$ cat src/rtl/keccak_perm_ctrl.sv
// Sequencing controller for the Keccak-f[1600] state register: clear, absorb, round and squeeze.
// Drives the state enable and input-mux select, and steps the round index through a permutation.
module keccak_perm_ctrl #(
   parameter int unsigned NROUNDS = 24,
   parameter int unsigned CNT_W   = 16
) (
   input  logic             clk,
   input  logic             rst,
   input  logic             start,
   input  logic             blk_valid,
   input  logic             blk_last,
   output logic             blk_ready,
   input  logic             sq_req,
   input  logic             stop,
   output logic             st_en,
   output logic [1:0]       st_sel,
   output logic [4:0]       round_idx,
   output logic             out_valid,
   output logic             busy,
   output logic [CNT_W-1:0] perm_cnt
);

   localparam logic [1:0] SelHold   = 2'b00;
   localparam logic [1:0] SelAbsorb = 2'b01;
   localparam logic [1:0] SelRound  = 2'b10;
   localparam logic [1:0] SelClear  = 2'b11;
   localparam logic [4:0] LastRound = 5'(NROUNDS - 1);

   typedef enum logic [2:0] {
      StIdle,
      StClear,
      StAbsorb,
      StPermute,
      StSqueeze
   } state_e;

   state_e           state_q, state_d;
   logic [4:0]       round_q, round_d;
   logic             last_q, last_d;
   logic [CNT_W-1:0] cnt_q, cnt_d;

   always_ff @(posedge clk or negedge rst) begin
      if (!rst) begin
         state_q <= StIdle;
         round_q <= '0;
         last_q  <= 1'b0;
         cnt_q   <= '0;
      end else begin
         state_q <= state_d;
         round_q <= round_d;
         last_q  <= last_d;
         cnt_q   <= cnt_d;
      end
   end

   always_comb begin
      state_d   = state_q;
      round_d   = round_q;
      last_d    = last_q;
      cnt_d     = cnt_q;
      st_en     = 1'b0;
      st_sel    = SelHold;
      blk_ready = 1'b0;
      out_valid = 1'b0;
      unique case (state_q)
         StIdle: begin
            if (start) state_d = StClear;
         end
         StClear: begin
            st_en   = 1'b1;
            st_sel  = SelClear;
            cnt_d   = '0;
            last_d  = 1'b0;
            state_d = StAbsorb;
         end
         StAbsorb: begin
            blk_ready = 1'b1;
            st_sel    = SelAbsorb;
            st_en     = blk_valid;
            if (blk_valid) begin
               last_d  = blk_last;
               round_d = '0;
               state_d = StPermute;
            end
         end
         StPermute: begin
            st_en  = 1'b1;
            st_sel = SelRound;
            if (round_q == LastRound) begin
               round_d = '0;
               // Counter saturates rather than wrapping.
               if (cnt_q != '1) cnt_d = cnt_q + CNT_W'(1);
               state_d = last_q ? StSqueeze : StAbsorb;
            end else begin
               round_d = round_q + 5'd1;
            end
         end
         StSqueeze: begin
            out_valid = 1'b1;
            if (start) begin
               state_d = StClear;
            end else if (stop) begin
               state_d = StIdle;
            end else if (sq_req) begin
               round_d = '0;
               state_d = StPermute;
            end
         end
         default: state_d = StIdle;
      endcase
   end

   assign round_idx = round_q;
   assign busy      = (state_q != StIdle);
   assign perm_cnt  = cnt_q;

endmodule
$ cat config.mk
export PLATFORM = asap7
export DESIGN_NAME = keccak_perm_ctrl
export DESIGN_NICKNAME = d
export VERILOG_FILES = /design/src/rtl/keccak_perm_ctrl.sv
export SDC_FILE = /design/constraint.sdc
export NUM_CORES = 1
export LEC_CHECK = 0
export BUFFER_PORTS_ARGS = -buffer_cell BUFx2_ASAP7_75t_R
export CAP_MARGIN = 20
export CORE_MARGIN = 2
export CORE_UTILIZATION = 40
export CORNER = TC
export DETAILED_ROUTE_END_ITERATION = 10
export PLACE_DENSITY = 0.73
export SYNTH_ARGS = -nofsm -noshare
export SYNTH_HDL_FRONTEND = slang
export SYNTH_SLANG_ARGS = --single-unit
$ cat constraint.sdc
# times in ps, capacitances in fF
create_clock -name clk -period 370 [get_ports clk]
set_clock_uncertainty 20 [all_clocks]
set_input_delay 18.5 -clock clk [delete_from_list [all_inputs] [get_ports clk]]
set_output_delay 18.5 -clock clk [all_outputs]
set_load 1 [all_outputs]
# --- Word level (Yosys, flattened, before mapping) ---
# Index checks and enable logic that the tools add are counted.
# Widths: inputs -> output; s select.
op_classes:
  mux: 23
  n_addsub: 2
  reduce_logical: 10
  n_eq_ne: 14
ops:
  columns: ["operator", "n"]
  rows:
  - ["$mux 16", 2]
  - ["$pmux 16 s2", 1]
  - ["$mux 5", 5]
  - ["$mux 3", 7]
  - ["$add 16x1->16 const B", 1]
  - ["$ne 16x16->1 const B", 1]
  - ["$pmux 3 s5", 1]
  - ["$pmux 5 s3", 1]
  - ["$ne 2x2->1 const B", 7]
  - ["$eq 3x2->1 const B", 2]
  - ["$pmux 2 s3", 1]
  - ["$reduce_bool 3->1", 2]
  - ["$add 5x1->5 const B", 1]
  - ["$eq 5x5->1 const B", 1]
  - ["$reduce_and 5->1", 1]
  - ["$ne 4x4->1 const B", 1]
  - ["$pmux 1 s2", 2]
  - ["$reduce_and 4->1", 1]
  - ["$reduce_bool 2->1", 2]
  - ["$eq 3x1->1 const B", 1]
  - ["$eq 3x3->1 const B", 1]
  - ["$logic_not 3->1", 1]
  - ["$mux 1", 3]
  - ["$reduce_and 3->1", 1]
  - ["other kinds (2)", 2]
word_totals:
  reg_bits: 25
  elab_cells: 53
  input_bits: 7

# --- Depth between registers and ports, before layout ---
# Gate-level depths: netlist of run 1.
logic_depth:
  ltp_word: 4
  mapped_depth: 7

# --- Worst setup path after synthesis of run 1 ---
# OpenSTA, ideal clock, no wires.
synth_timing:
  path_type: "register to register"
  start: "reg cnt_q[1] (netlist: perm_cnt[1])"
  end: "reg cnt_q[10] (netlist: perm_cnt[10])"
  path_buffers: 2
  path_stages_with_launch: 8
  setup_slack_ps: -3.7
  required_ps: 321.8
  t_arrival_ps: 325.5
  period_less_slack_ps: 373.7
  path_cell_list: "DFFASRHQNx1 > OR4x2 > OR2x2 > BUFx6f > OR5x2 > BUFx6f > OA211x2 > OAI22x1"
synth_via:
  elab_chain_len: 4
  elab_cells_between_ends: 7
synth_rtl:
  columns: ["item", "line", "source"]
  rows:
  - ["start, declared", "40", "logic [CNT_W-1:0] cnt_q, cnt_d;"]
  - ["start signal, assigned", "52", "cnt_q <= cnt_d;"]
  - ["$add 16x1->16", "92", "if (cnt_q != '1) cnt_d = cnt_q + CNT_W'(1);"]
  - ["$mux 16", "92", null]
  - ["$mux 16", "89", "if (round_q == LastRound) begin"]
  - ["$pmux 16 s2", "65", "unique case (state_q)"]
# Parallel ways exist; a longest one is shown, timed or not. The select of a mux whose other input is x is not followed.
# A chain may end at the register's enable or synchronous reset.

# --- Worst setup path in the final report of run 1 ---
layout_timing:
  start: "reg cnt_q[10] (netlist: perm_cnt[10])"
  end: "reg cnt_q[3] (netlist: perm_cnt[3])"
layout_via:
  elab_chain_len: 3
layout_rtl:
  columns: ["item", "line"]
  rows:
  - ["$ne 16x16->1", "92"]
  - ["$ne 2x2->1 (no source line)", null]
  - ["$reduce_and 3->1 (no source line)", null]
# No other way between the ends.

==> metrics.md, run 1 <==
| Metric | Value |
|---|---|
| Hold Fails Final Rpt | 0 |
| Synth-to-layout area growth | 27.8% |
| Max cap viols | 0 |
| Core area | slightly below 60 um^2 |
| Status | finished clean |
| Die Y-Extent | 11.8 um |
| Hold WS | 1.07 ps |
| Achievable Freq | roughly 2.8 GHz |
| RSZ-0062 raised after global routing | no |
| Routed wire length | 538 um |
| Syn Area/Cell | 0.130 um^2 |
| Synthesized cell area | 24.1 um^2 |
| Clk pin slew, worst setup/hold paths | around 48 ps |
| Final period util | between 90% and 100% |
| Vias | around 2,100 |
| Synthesized instance count | 185 |
| Lkg Pwr | 23.3 nW |
| Detailed placement HPWL | between 400 and 500 um |
| Num ports | 34 |
| Cts bufs inserted | 3 |
| Setup Fix Bufs, Post-CTS | 0 |
| Global-route wire length before repair | 877 um |
| Netlist cell types | 30 |
| Vias in the first global route | 1,851 |
| Largest net degree at the start of global routing | 26 |
| Global Route Usage Sum | 4.76% |
| Setup CP Type | flip-flop to flip-flop |
| DP Area | 29.5 um^2 |
| Die area | 138 um^2 |
| Overflow after GRT | 0 |
| Routed len/inst | 1.68 um |
| Slowest stage delay, CP | between 80 and 90 ps |
| Rows | 28 |
| Seq cells post-synth | 25 |
| CTS tree | done |
| Ant diodes | 0 |
| CP arrival | 371 ps |
| Critical path's slowest cell | DFFASRHQNx1 |
| Area of the multi-input gates | 12.2 um^2 |
| DR vias/cell | 6.47 |
| R2R depth | 5 |
| Placer congestion estimate | 0.554 |
| Post-DRT Antenna Nets | 0 |
| H-tree levels | 1 |
| Req. time, crit path | 383 ps |
| PortBufs | 33 |
| Initial core utilization | 41.5% |
| Synth warnings | 1 |
| Hold-fix buffers, CTS | 13 |
| Die W | 11.8 um |
| Final Setup Violations | 0 |
| Worst Max-Slew Pin Slew | 111 ps |
| Layout cell share with drive strength beyond 1 | 34.5% |
| Drc violations | 0 |
| Power per cell area | between 10,000 and 15,000 nW/um^2 |
| Number of fill cells in the layout | about 320 |
| Relative slew margins | roughly 65% |
| Post-layout net count | 272 |
| Crit. End Element | flip-flop |
| Seq/Total Area, Yosys | 39.3% |
| Crit path cell chain | OR4x1 > OR3x1 > OR5x2 > OA211x2 > OAI22x1 |
| Crit path launch type | flip-flop |
| Root Driver | BUFx2 |
| Detailed Routing Iterations Pass 1 | 2 |
| Design area | 30.8 um^2 |
| Worst-path fanout max | 15 |
| Longest Clk Path Bufs | 2 |
| Drt first-iter violations | 55 |
| Worst IR Drop VDD | 3530 uV |
| Register area | 9.48 um^2 |
| Final worst path period need | 358 ps |
| CTS sink count | 25 |
| Post-cts gate resize count | 0 |
| Hold Path Class | input port to async pin |
| Final max-slew violation count | 0 |
| Clock latency on the worst-skew pair | 53 ps |
[layout make-up]
| cell class | instances | area share, % |
|---|---|---|
| inverters | 33 | 4.69 |
| repair buffers | 61 | 15.2 |
| multi-input cells | 116 | 39.5 |
| tie cells | 25 | 3.55 |
| flip-flops and latches | 25 | 30.8 |
| well taps | 56 | 5.31 |
| clock buffers | 3 | 0.711 |
| clock inverters | 1 | 0.284 |
[worst max-delay path, delay by kind of cell (launching register included)]
kind               cells  cell delay, ps
DFF                    1              84
AOI/OAI and AO/OA      2              71
and+or+nand+nor        3             162
[path summary, 6_finish.rpt]
kind / from / slack [ps] / to
max in group asynchronous: rst / 301 / perm_cnt[7]
worst max register to register: perm_cnt[10] / 12 / perm_cnt[3]
worst max-delay path: perm_cnt[10] / 12 / perm_cnt[3]
worst min register to register: perm_cnt[3] / 40 / perm_cnt[3]
worst min-delay path: rst / 1 / perm_cnt[9]
min in group clk: start / 1 / state_q[0]
[cells by family after synthesis]
group	after synthesis	synth area share (%)
XOR/XNOR	1	0.666
AO/OA/AOI/OAI	47	23.5
other	1	0.182
flip-flops	25	39.3
AND/OR/NAND/NOR	68	26.3
buffers and inverters	43	9.99
[where the power goes]
group,leakage [nW],internal [mW],total (mW),switching [mW]
logic,19.3,0.0973,0.202,0.105
registers,3.69,0.0673,0.0801,0.0128
clock network,0.307,0.00986,0.0372,0.0273
total,23.3,0.174,0.320,0.145
[synthesized netlist by cell type, drive strengths merged]
library cell / instances / area [um^2]
AOI22: 2 / 0.292
AND2: 5 / 0.437
OR2: 8 / 0.700
OA21: 4 / 0.408
NOR3: 1 / 0.160
DFFASRHQN: 25 / 9.48
INV: 33 / 1.44
OR4: 8 / 0.831
OR3: 10 / 0.875
TIEHI: 1 / 0.0437
AND5: 1 / 0.117
NOR2: 6 / 0.525
AND3: 14 / 1.22
OAI21: 4 / 0.467
OA211: 6 / 0.700
AOI211: 1 / 0.175
AOI21: 2 / 0.233
XOR2: 1 / 0.160
BUF: 10 / 0.962
AO221: 2 / 0.292
OR5: 2 / 0.248
AND4: 6 / 0.612
AO21: 11 / 0.962
NAND2: 7 / 0.612
AO32: 2 / 0.233
OAI22: 13 / 1.90
[sequential cells by signal, indices dropped and copies added, names as in the netlist]
signal     flops
state_q        3
round_idx      5
last_q         1
perm_cnt      16
[through the flow]
step | setup TNS, ps | util [%] | setup WS [ps] | cells | power (mW)
2_1_floorplan | -7.22 | - | -3.63 | 209 | 0.240
3_3_place_gp | 0 | 50.9 | 22.5 | 303 | 0.277
3_5_place_dp | 0 | 50.9 | 18.9 | 303 | 0.278
4_1_cts | 0 | 53.1 | 13.7 | 320 | 0.320
5_1_grt | 0 | 53.1 | 6.29 | 320 | 0.333
6_report | 0 | 53.1 | 12.0 | 320 | 0.320
[metal layers]
layer	wire length [um]	up-vias	GRT usage (%)
M6	0	0	0
M2	217	1157	11.0
M4	57	16	2.09
M3	253	115	9.20
M5	10	0	0.866
M7	0	-	0
M1	-	782	-
[placed cells by master, fill, tap and decap left out, types with 6 or more instances in the layout]
cell type / netlist / layout
AND3x1: 14 / 14
AND4x1: 6 / 6
AO21x1: 11 / 11
BUFx2: 6 / 49
BUFx3: 1 / 15
DFFASRHQNx1: 25 / 25
INVx1: 33 / 33
NAND2x1: 7 / 7
NOR2x1: 6 / 6
OA211x2: 6 / 6
OAI22x1: 13 / 13
OR2x2: 8 / 8
OR3x1: 10 / 10
OR4x1: 7 / 7
TIEHIx1: 1 / 25
Power figures use the tool's default switching activity.
==> inputs of run 2 (changes only) <==
- GPL_TIMING_DRIVEN: default -> 1
- PLACE_DENSITY: 0.73 -> 0.71
- SLEW_MARGIN: default -> 40
- clock period: 370 -> 460 ps (I/O delays scaled with it)
==> metrics.md, run 2 (synthesized netlist as in run 1, its figures left out) <==
| Metric | Value |
|---|---|
| Layout cell share with drive strength beyond 1 | 31.1% (was 34.5%) |
| Longest Clk Path Bufs | 2 (unchanged) |
| Max cap viols | 0 (unchanged) |
| Core area | 58.0 um^2 (unchanged) |
| Ant diodes | 0 (unchanged) |
| CP arrival | 434 ps (was 371 ps) |
| Number of fill cells in the layout | 330 (was 323) |
| Die W | 11.8 um (unchanged) |
| Synth-to-layout area growth | 23.2% (was 27.8%) |
| Routed wire length | 513 um (was 538 um) |
| Vias | 1,951 (was 2,070) |
| Hold Fails Final Rpt | 0 (unchanged) |
| Achievable Freq | 2.47 GHz (was 2.79 GHz) |
| Final period util | 87.9% (was 96.8%) |
| Clk pin slew, worst setup/hold paths | 46 ps (was 48 ps) |
| Status | finished clean (unchanged) |
| CTS sink count | 25 (unchanged) |
| Final WS setup | 55.6 ps (was 12.0 ps) |
| Worst IR Drop VDD | 2090 uV (was 3530 uV) |
| Crit. End Element | flip-flop (unchanged) |
| Most frequent cells in the layout | BUFx2 (47), INVx1 (33), DFFASRHQNx1 (25), TIEHIx1 (25), AND3x1 (14) (was BUFx2 (49), INVx1 (33), DFFASRHQNx1 (25), TIEHIx1 (25), BUFx3 (15)) |
| Overflow after GRT | 0 (unchanged) |
| Hold path depth | 5 |
| Crit path launch type | flip-flop (unchanged) |
| Final worst path period need | 404 ps (was 358 ps) |
| Critical path's slowest cell | DFFASRHQNx1 (unchanged) |
| Req. time, crit path | 490 ps (was 383 ps) |
| Die area | 138 um^2 (unchanged) |
| Largest register FFs | 16 (unchanged) |
| DP Area | 28.6 um^2 (was 29.5 um^2) |
| Reg2reg start | perm_cnt[1] (was perm_cnt[10]) |
| Routed len/inst | 1.67 um (was 1.68 um) |
| Lkg Pwr | 21.0 nW (was 23.3 nW) |
| Design area | 29.7 um^2 (was 30.8 um^2) |
| Relative slew margins | 63.3% (was 65.4%) |
| Rows | 28 (unchanged) |
| Drt first-iter violations | 58 (was 55) |
| Final Setup Violations | 0 (unchanged) |
| Final max-slew violation count | 0 (unchanged) |
| Detailed placement HPWL | 385 um (was 410 um) |
| Crit path cell chain | OR4x2 > OR2x2 > OR5x2 > NAND2x1 > BUFx3 > OAI22x1 (was OR4x1 > OR3x1 > OR5x2 > OA211x2 > OAI22x1) |
| Commonest non-fill, non-tap cell in the layout | BUFx2 (unchanged) |
| Worst-path fanout max | 15 (unchanged) |
| Vias in the first global route | 1,812 (was 1,851) |
| RSZ-0062 raised after global routing | no (unchanged) |
| Global-route wire length before repair | 856 um (was 877 um) |
| Setup Fix Bufs, Post-CTS | 0 (unchanged) |
| Critical path buffer and inverter count | 1 (was 0) |
| Worst Max-Slew Pin Slew | 117 ps (was 111 ps) |
| Setup CP Type | flip-flop to flip-flop (unchanged) |
| Largest net degree at the start of global routing | 26 (unchanged) |
| Drc violations | 0 (unchanged) |
| Register area | 9.48 um^2 (unchanged) |
| Hold WS | 1.49 ps (was 1.07 ps) |
| Post-cts gate resize count | 0 (unchanged) |
| Placer congestion estimate | 0.559 (was 0.554) |
| Initial core utilization | 41.5% (unchanged) |
| R2R depth | 6 (was 5) |
| Die Y-Extent | 11.8 um (unchanged) |
| DR vias/cell | 6.36 (was 6.47) |
| PortBufs | 33 (unchanged) |
| Hold Path Class | input port to flip-flop (was input port to async pin) |
| CTS tree | done (unchanged) |
| Hold Path End | round_idx[0] |
| Root Driver | BUFx2 (unchanged) |
| Num ports | 34 (unchanged) |
| Global Route Usage Sum | 4.63% (was 4.76%) |
| Cts bufs inserted | 3 (unchanged) |
| Top delay family on crit path | simple AND/OR/NAND/NOR gates (unchanged) |
| Clock latency on the worst-skew pair | 52 ps (was 53 ps) |
| H-tree levels | 1 (unchanged) |
| Post-layout util | 51.2% (was 53.1%) |
| Post-DRT Antenna Nets | 0 (unchanged) |
| R2R Path End | perm_cnt[9] (was perm_cnt[3]) |
| Power per cell area | 8520 nW/um^2 (was 10,400 nW/um^2) |
| Post-layout net count | 259 (was 272) |
| Setup TNS | 0 ps (unchanged) |
| Area of the multi-input gates | 12.2 um^2 (unchanged) |
| Dpl ws | 66.6 ps (was 18.9 ps) |
| Slowest stage delay, CP | 91 ps (was 84 ps) |
| R2r setup slk | 56 ps (was 12 ps) |
| HP Start | blk_valid |
| Detailed Routing Iterations Pass 1 | 3 (was 2) |
-- run 2: routing by layer --
metal	vias to the layer above	wire, um	track usage [%]
M1	756	-	-
M2	1084	200	10.6
M3	97	249	8.83
M4	14	54	2.29
M5	0	8	0.896
M6	0	0	0
M7	-	0	0
-- run 2: timing repair --
item / in CTS / in global routing
endpoints found under the setup margin: 0 / 0
hold endpoints to repair: 30 / 0
hold buffers: 11 / 0
-- run 2: area by class of cell --
cell class | count | share of cell area [%]
clock buffer | 3 | 0.737
tap | 56 | 5.50
sequential | 25 | 31.9
multi-input combinational | 116 | 41.0
inverter | 33 | 4.86
tie | 25 | 3.69
timing repair buffer | 48 | 12.0
clock inverter | 1 | 0.295
-- run 2: report_power, final --
part | internal [mW] | switching [mW]
registers | 0.0542 | 0.0115
clock network | 0.00793 | 0.0216
logic | 0.0764 | 0.0812
total | 0.139 | 0.114
-- run 2: worst max-delay path by stage --
stage | end | cells past startpoint | start
after CTS | perm_cnt[9] | 6 | perm_cnt[1]
final | perm_cnt[9] | 6 | perm_cnt[1]
after detailed placement | perm_cnt[9] | 6 | perm_cnt[1]
after global placement | perm_cnt[9] | 6 | perm_cnt[1]
after global routing | perm_cnt[13] | 6 | perm_cnt[1]
after floorplan | perm_cnt[10] | 7 | perm_cnt[1]
-- run 2: worst reg2reg max path, stage delays in order (launching register included) --
cell and delay [ps]:
DFFASRHQNx1 91, OR4x2 66, OR2x2 44, OR5x2 83
NAND2x1 38, BUFx3 41, OAI22x1 20
-- run 2: through the flow --
step	power, mW	instances
2_1_floorplan	0.193	209
3_3_place_gp	0.221	292
3_5_place_dp	0.221	292
4_1_cts	0.254	307
5_1_grt	0.264	307
6_report	0.253	307
==> inputs of run 3 (changes only) <==
- CORE_ASPECT_RATIO: default -> 1.5
- clock period: 460 -> 440 ps (I/O delays scaled with it)
==> metrics.md, run 3 (synthesized netlist as in run 1, its figures left out) <==
| Metric | Value |
|---|---|
| Post-layout util | 52.6% (was 51.2%) |
| Logic gate share of total power | 60.3% (was 62.4%) |
| Worst IR Drop VDD | 2000 uV (was 2090 uV) |
| Hold path depth | 4 (was 5) |
| Setup TNS | 0 ps (unchanged) |
| Worst Max-Slew Pin Slew | 114 ps (was 117 ps) |
| R2R depth | 6 (unchanged) |
| WL M4 | 38 um (was 54 um) |
| Routed wire length | 534 um (was 513 um) |
| Routed len/inst | 1.67 um (about the same) |
| Hold Fails Final Rpt | 0 (unchanged) |
| CTS sink count | 25 (unchanged) |
| Global-route wire length before repair | 871 um (was 856 um) |
| Drc violations | 0 (unchanged) |
| Largest net degree at the start of global routing | 26 (unchanged) |
| Final period util | 88.7% (was 87.9%) |
| H-tree levels | 1 (unchanged) |
| Die Y-Extent | 13.5 um (was 11.8 um) |
| Setup CP Type | flip-flop to flip-flop (unchanged) |
| Crit path launch type | flip-flop (unchanged) |
| Flop pwr share | 25.7% (was 26.0%) |
| Post-layout net count | 260 (was 259) |
| Power per cell area | 8990 nW/um^2 (was 8520 nW/um^2) |
| PortBufs | 33 (unchanged) |
| Drt first-iter violations | 33 (was 58) |
| Die area | 140 um^2 (was 138 um^2) |
| Commonest non-fill, non-tap cell in the layout | BUFx2 (unchanged) |
| Register area | 9.48 um^2 (unchanged) |
| DR vias/cell | 6.23 (was 6.36) |
| Clk pwr share | 14.0% (was 11.7%) |
| Placer congestion estimate | 0.529 (was 0.559) |
| Detailed Routing Iterations Pass 1 | 4 (was 3) |
| Num ports | 34 (unchanged) |
| Req. time, crit path | 468 ps (was 490 ps) |
| Crit. End Element | flip-flop (unchanged) |
| CTS tree | done (unchanged) |
| Net Sw Power | 0.119 mW (was 0.114 mW) |
| Layout cell share with drive strength beyond 1 | 31.3% (was 31.1%) |
| Most frequent cells in the layout | BUFx2 (46), INVx1 (33), DFFASRHQNx1 (25), TIEHIx1 (25), AND3x1 (14) (was BUFx2 (47), INVx1 (33), DFFASRHQNx1 (25), TIEHIx1 (25), AND3x1 (14)) |
| Internal power | 0.153 mW (was 0.139 mW) |
| M2 Wirelength | 193 um (was 200 um) |
| Overflow after GRT | 0 (unchanged) |
| Vias | 1,994 (was 1,951) |
| Initial core utilization | 41.9% (was 41.5%) |
| Synth-to-layout area growth | 25.5% (was 23.2%) |
| Largest register FFs | 16 (unchanged) |
| Detailed placement HPWL | 407 um (was 385 um) |
| Cts bufs inserted | 3 (unchanged) |
| Hold Path Class | input port to flip-flop (unchanged) |
| Root Driver | BUFx2 (unchanged) |
| Final Setup Violations | 0 (unchanged) |
| Ant diodes | 0 (unchanged) |
| Final max-slew violation count | 0 (unchanged) |
| Worst-path fanout max | 15 (unchanged) |
| Clock latency on the worst-skew pair | 52 ps (about the same) |
| Area of the multi-input gates | 12.2 um^2 (unchanged) |
| Die W | 10.3 um (was 11.8 um) |
| Clk pin slew, worst setup/hold paths | 44 ps (was 46 ps) |
| Longest Clk Path Bufs | 2 (unchanged) |
| Post-cts gate resize count | 0 (unchanged) |
| Lkg Pwr | 21.5 nW (was 21.0 nW) |
| CP arrival | 419 ps (was 434 ps) |
| Rows | 34 (was 28) |
| Max cap viols | 0 (unchanged) |
| Vias in the first global route | 1,851 (was 1,812) |
| Hold WS | 0.0794 ps (was 1.49 ps) |
| Core area | 57.5 um^2 (was 58.0 um^2) |
| Global Route Usage Sum | 4.65% (was 4.63%) |
| M3 WL post-DR | 288 um (was 249 um) |
| Achievable Freq | 2.56 GHz (was 2.47 GHz) |
| Status | finished clean (unchanged) |
| RSZ-0062 raised after global routing | no (unchanged) |
| Post-DRT Antenna Nets | 0 (unchanged) |
| Relative slew margins | 64.4% (was 63.3%) |
| Final worst path period need | 390 ps (was 404 ps) |
| Number of fill cells in the layout | 352 (was 330) |
| R2r setup slk | 50 ps (was 56 ps) |
| Switching fraction of total power | 43.8% (was 45.2%) |
## run 3: final cells by class
class	count	share of cell area, %
multi-input cells	116	40.2
clock buffers	4	1.40
well taps	68	6.56
flip-flops and latches	25	31.3
repair buffers	49	12.1
tie cells	25	3.62
inverters	33	4.77
## run 3: timing repair
item / in CTS / in global routing
hold buffers: 10 / 0
endpoints found under the hold margin: 29 / 0
setup buffers: 0 / 0
## run 3: final timing paths
kind	end	from
max	perm_cnt[9]	perm_cnt[2]
min	state_q[2]	start
max reg2reg	perm_cnt[9]	perm_cnt[2]
min reg2reg	perm_cnt[7]	perm_cnt[7]
max in group asynchronous	last_q	rst
min in group asynchronous	perm_cnt[14]	rst
## run 3: power groups by stage
stage          Combinational (mW)  Clock (mW)  Sequential, mW
2_1_floorplan               0.136           0          0.0660
3_3_place_gp                0.160           0          0.0717
3_5_place_dp                0.160           0          0.0717
4_1_cts                     0.165      0.0376          0.0699
5_1_grt                     0.173      0.0399          0.0710
6_report                    0.164      0.0380          0.0699
## run 3: worst max-delay path, stage by stage (launching register included)
cell and delay [ps]:
DFFASRHQNx1 84, OR4x2 65, OR2x2 43, OR5x2 83
NAND2x1 31, BUFx3 41, OAI22x1 17
## run 3: through the flow
step,cells,setup slack (ps),power (mW),instance area (um^2)
floorplan,209,66.3,0.202,25.1
global placement,306,62.0,0.231,29.1
detailed placement,306,59.2,0.232,29.1
CTS,320,51.5,0.272,30.2
global route,320,41.2,0.284,30.2
finish,320,49.6,0.272,30.2
## run 3: routing by layer
metal	vias to the layer above	share of wire [%]	GRT usage (%)
M7	-	0	0
M6	0	0	0
M5	0	2.6	1.31
M4	19	7.1	1.16
M3	104	54	10.7
M2	1113	36	9.12
M1	758	-	-
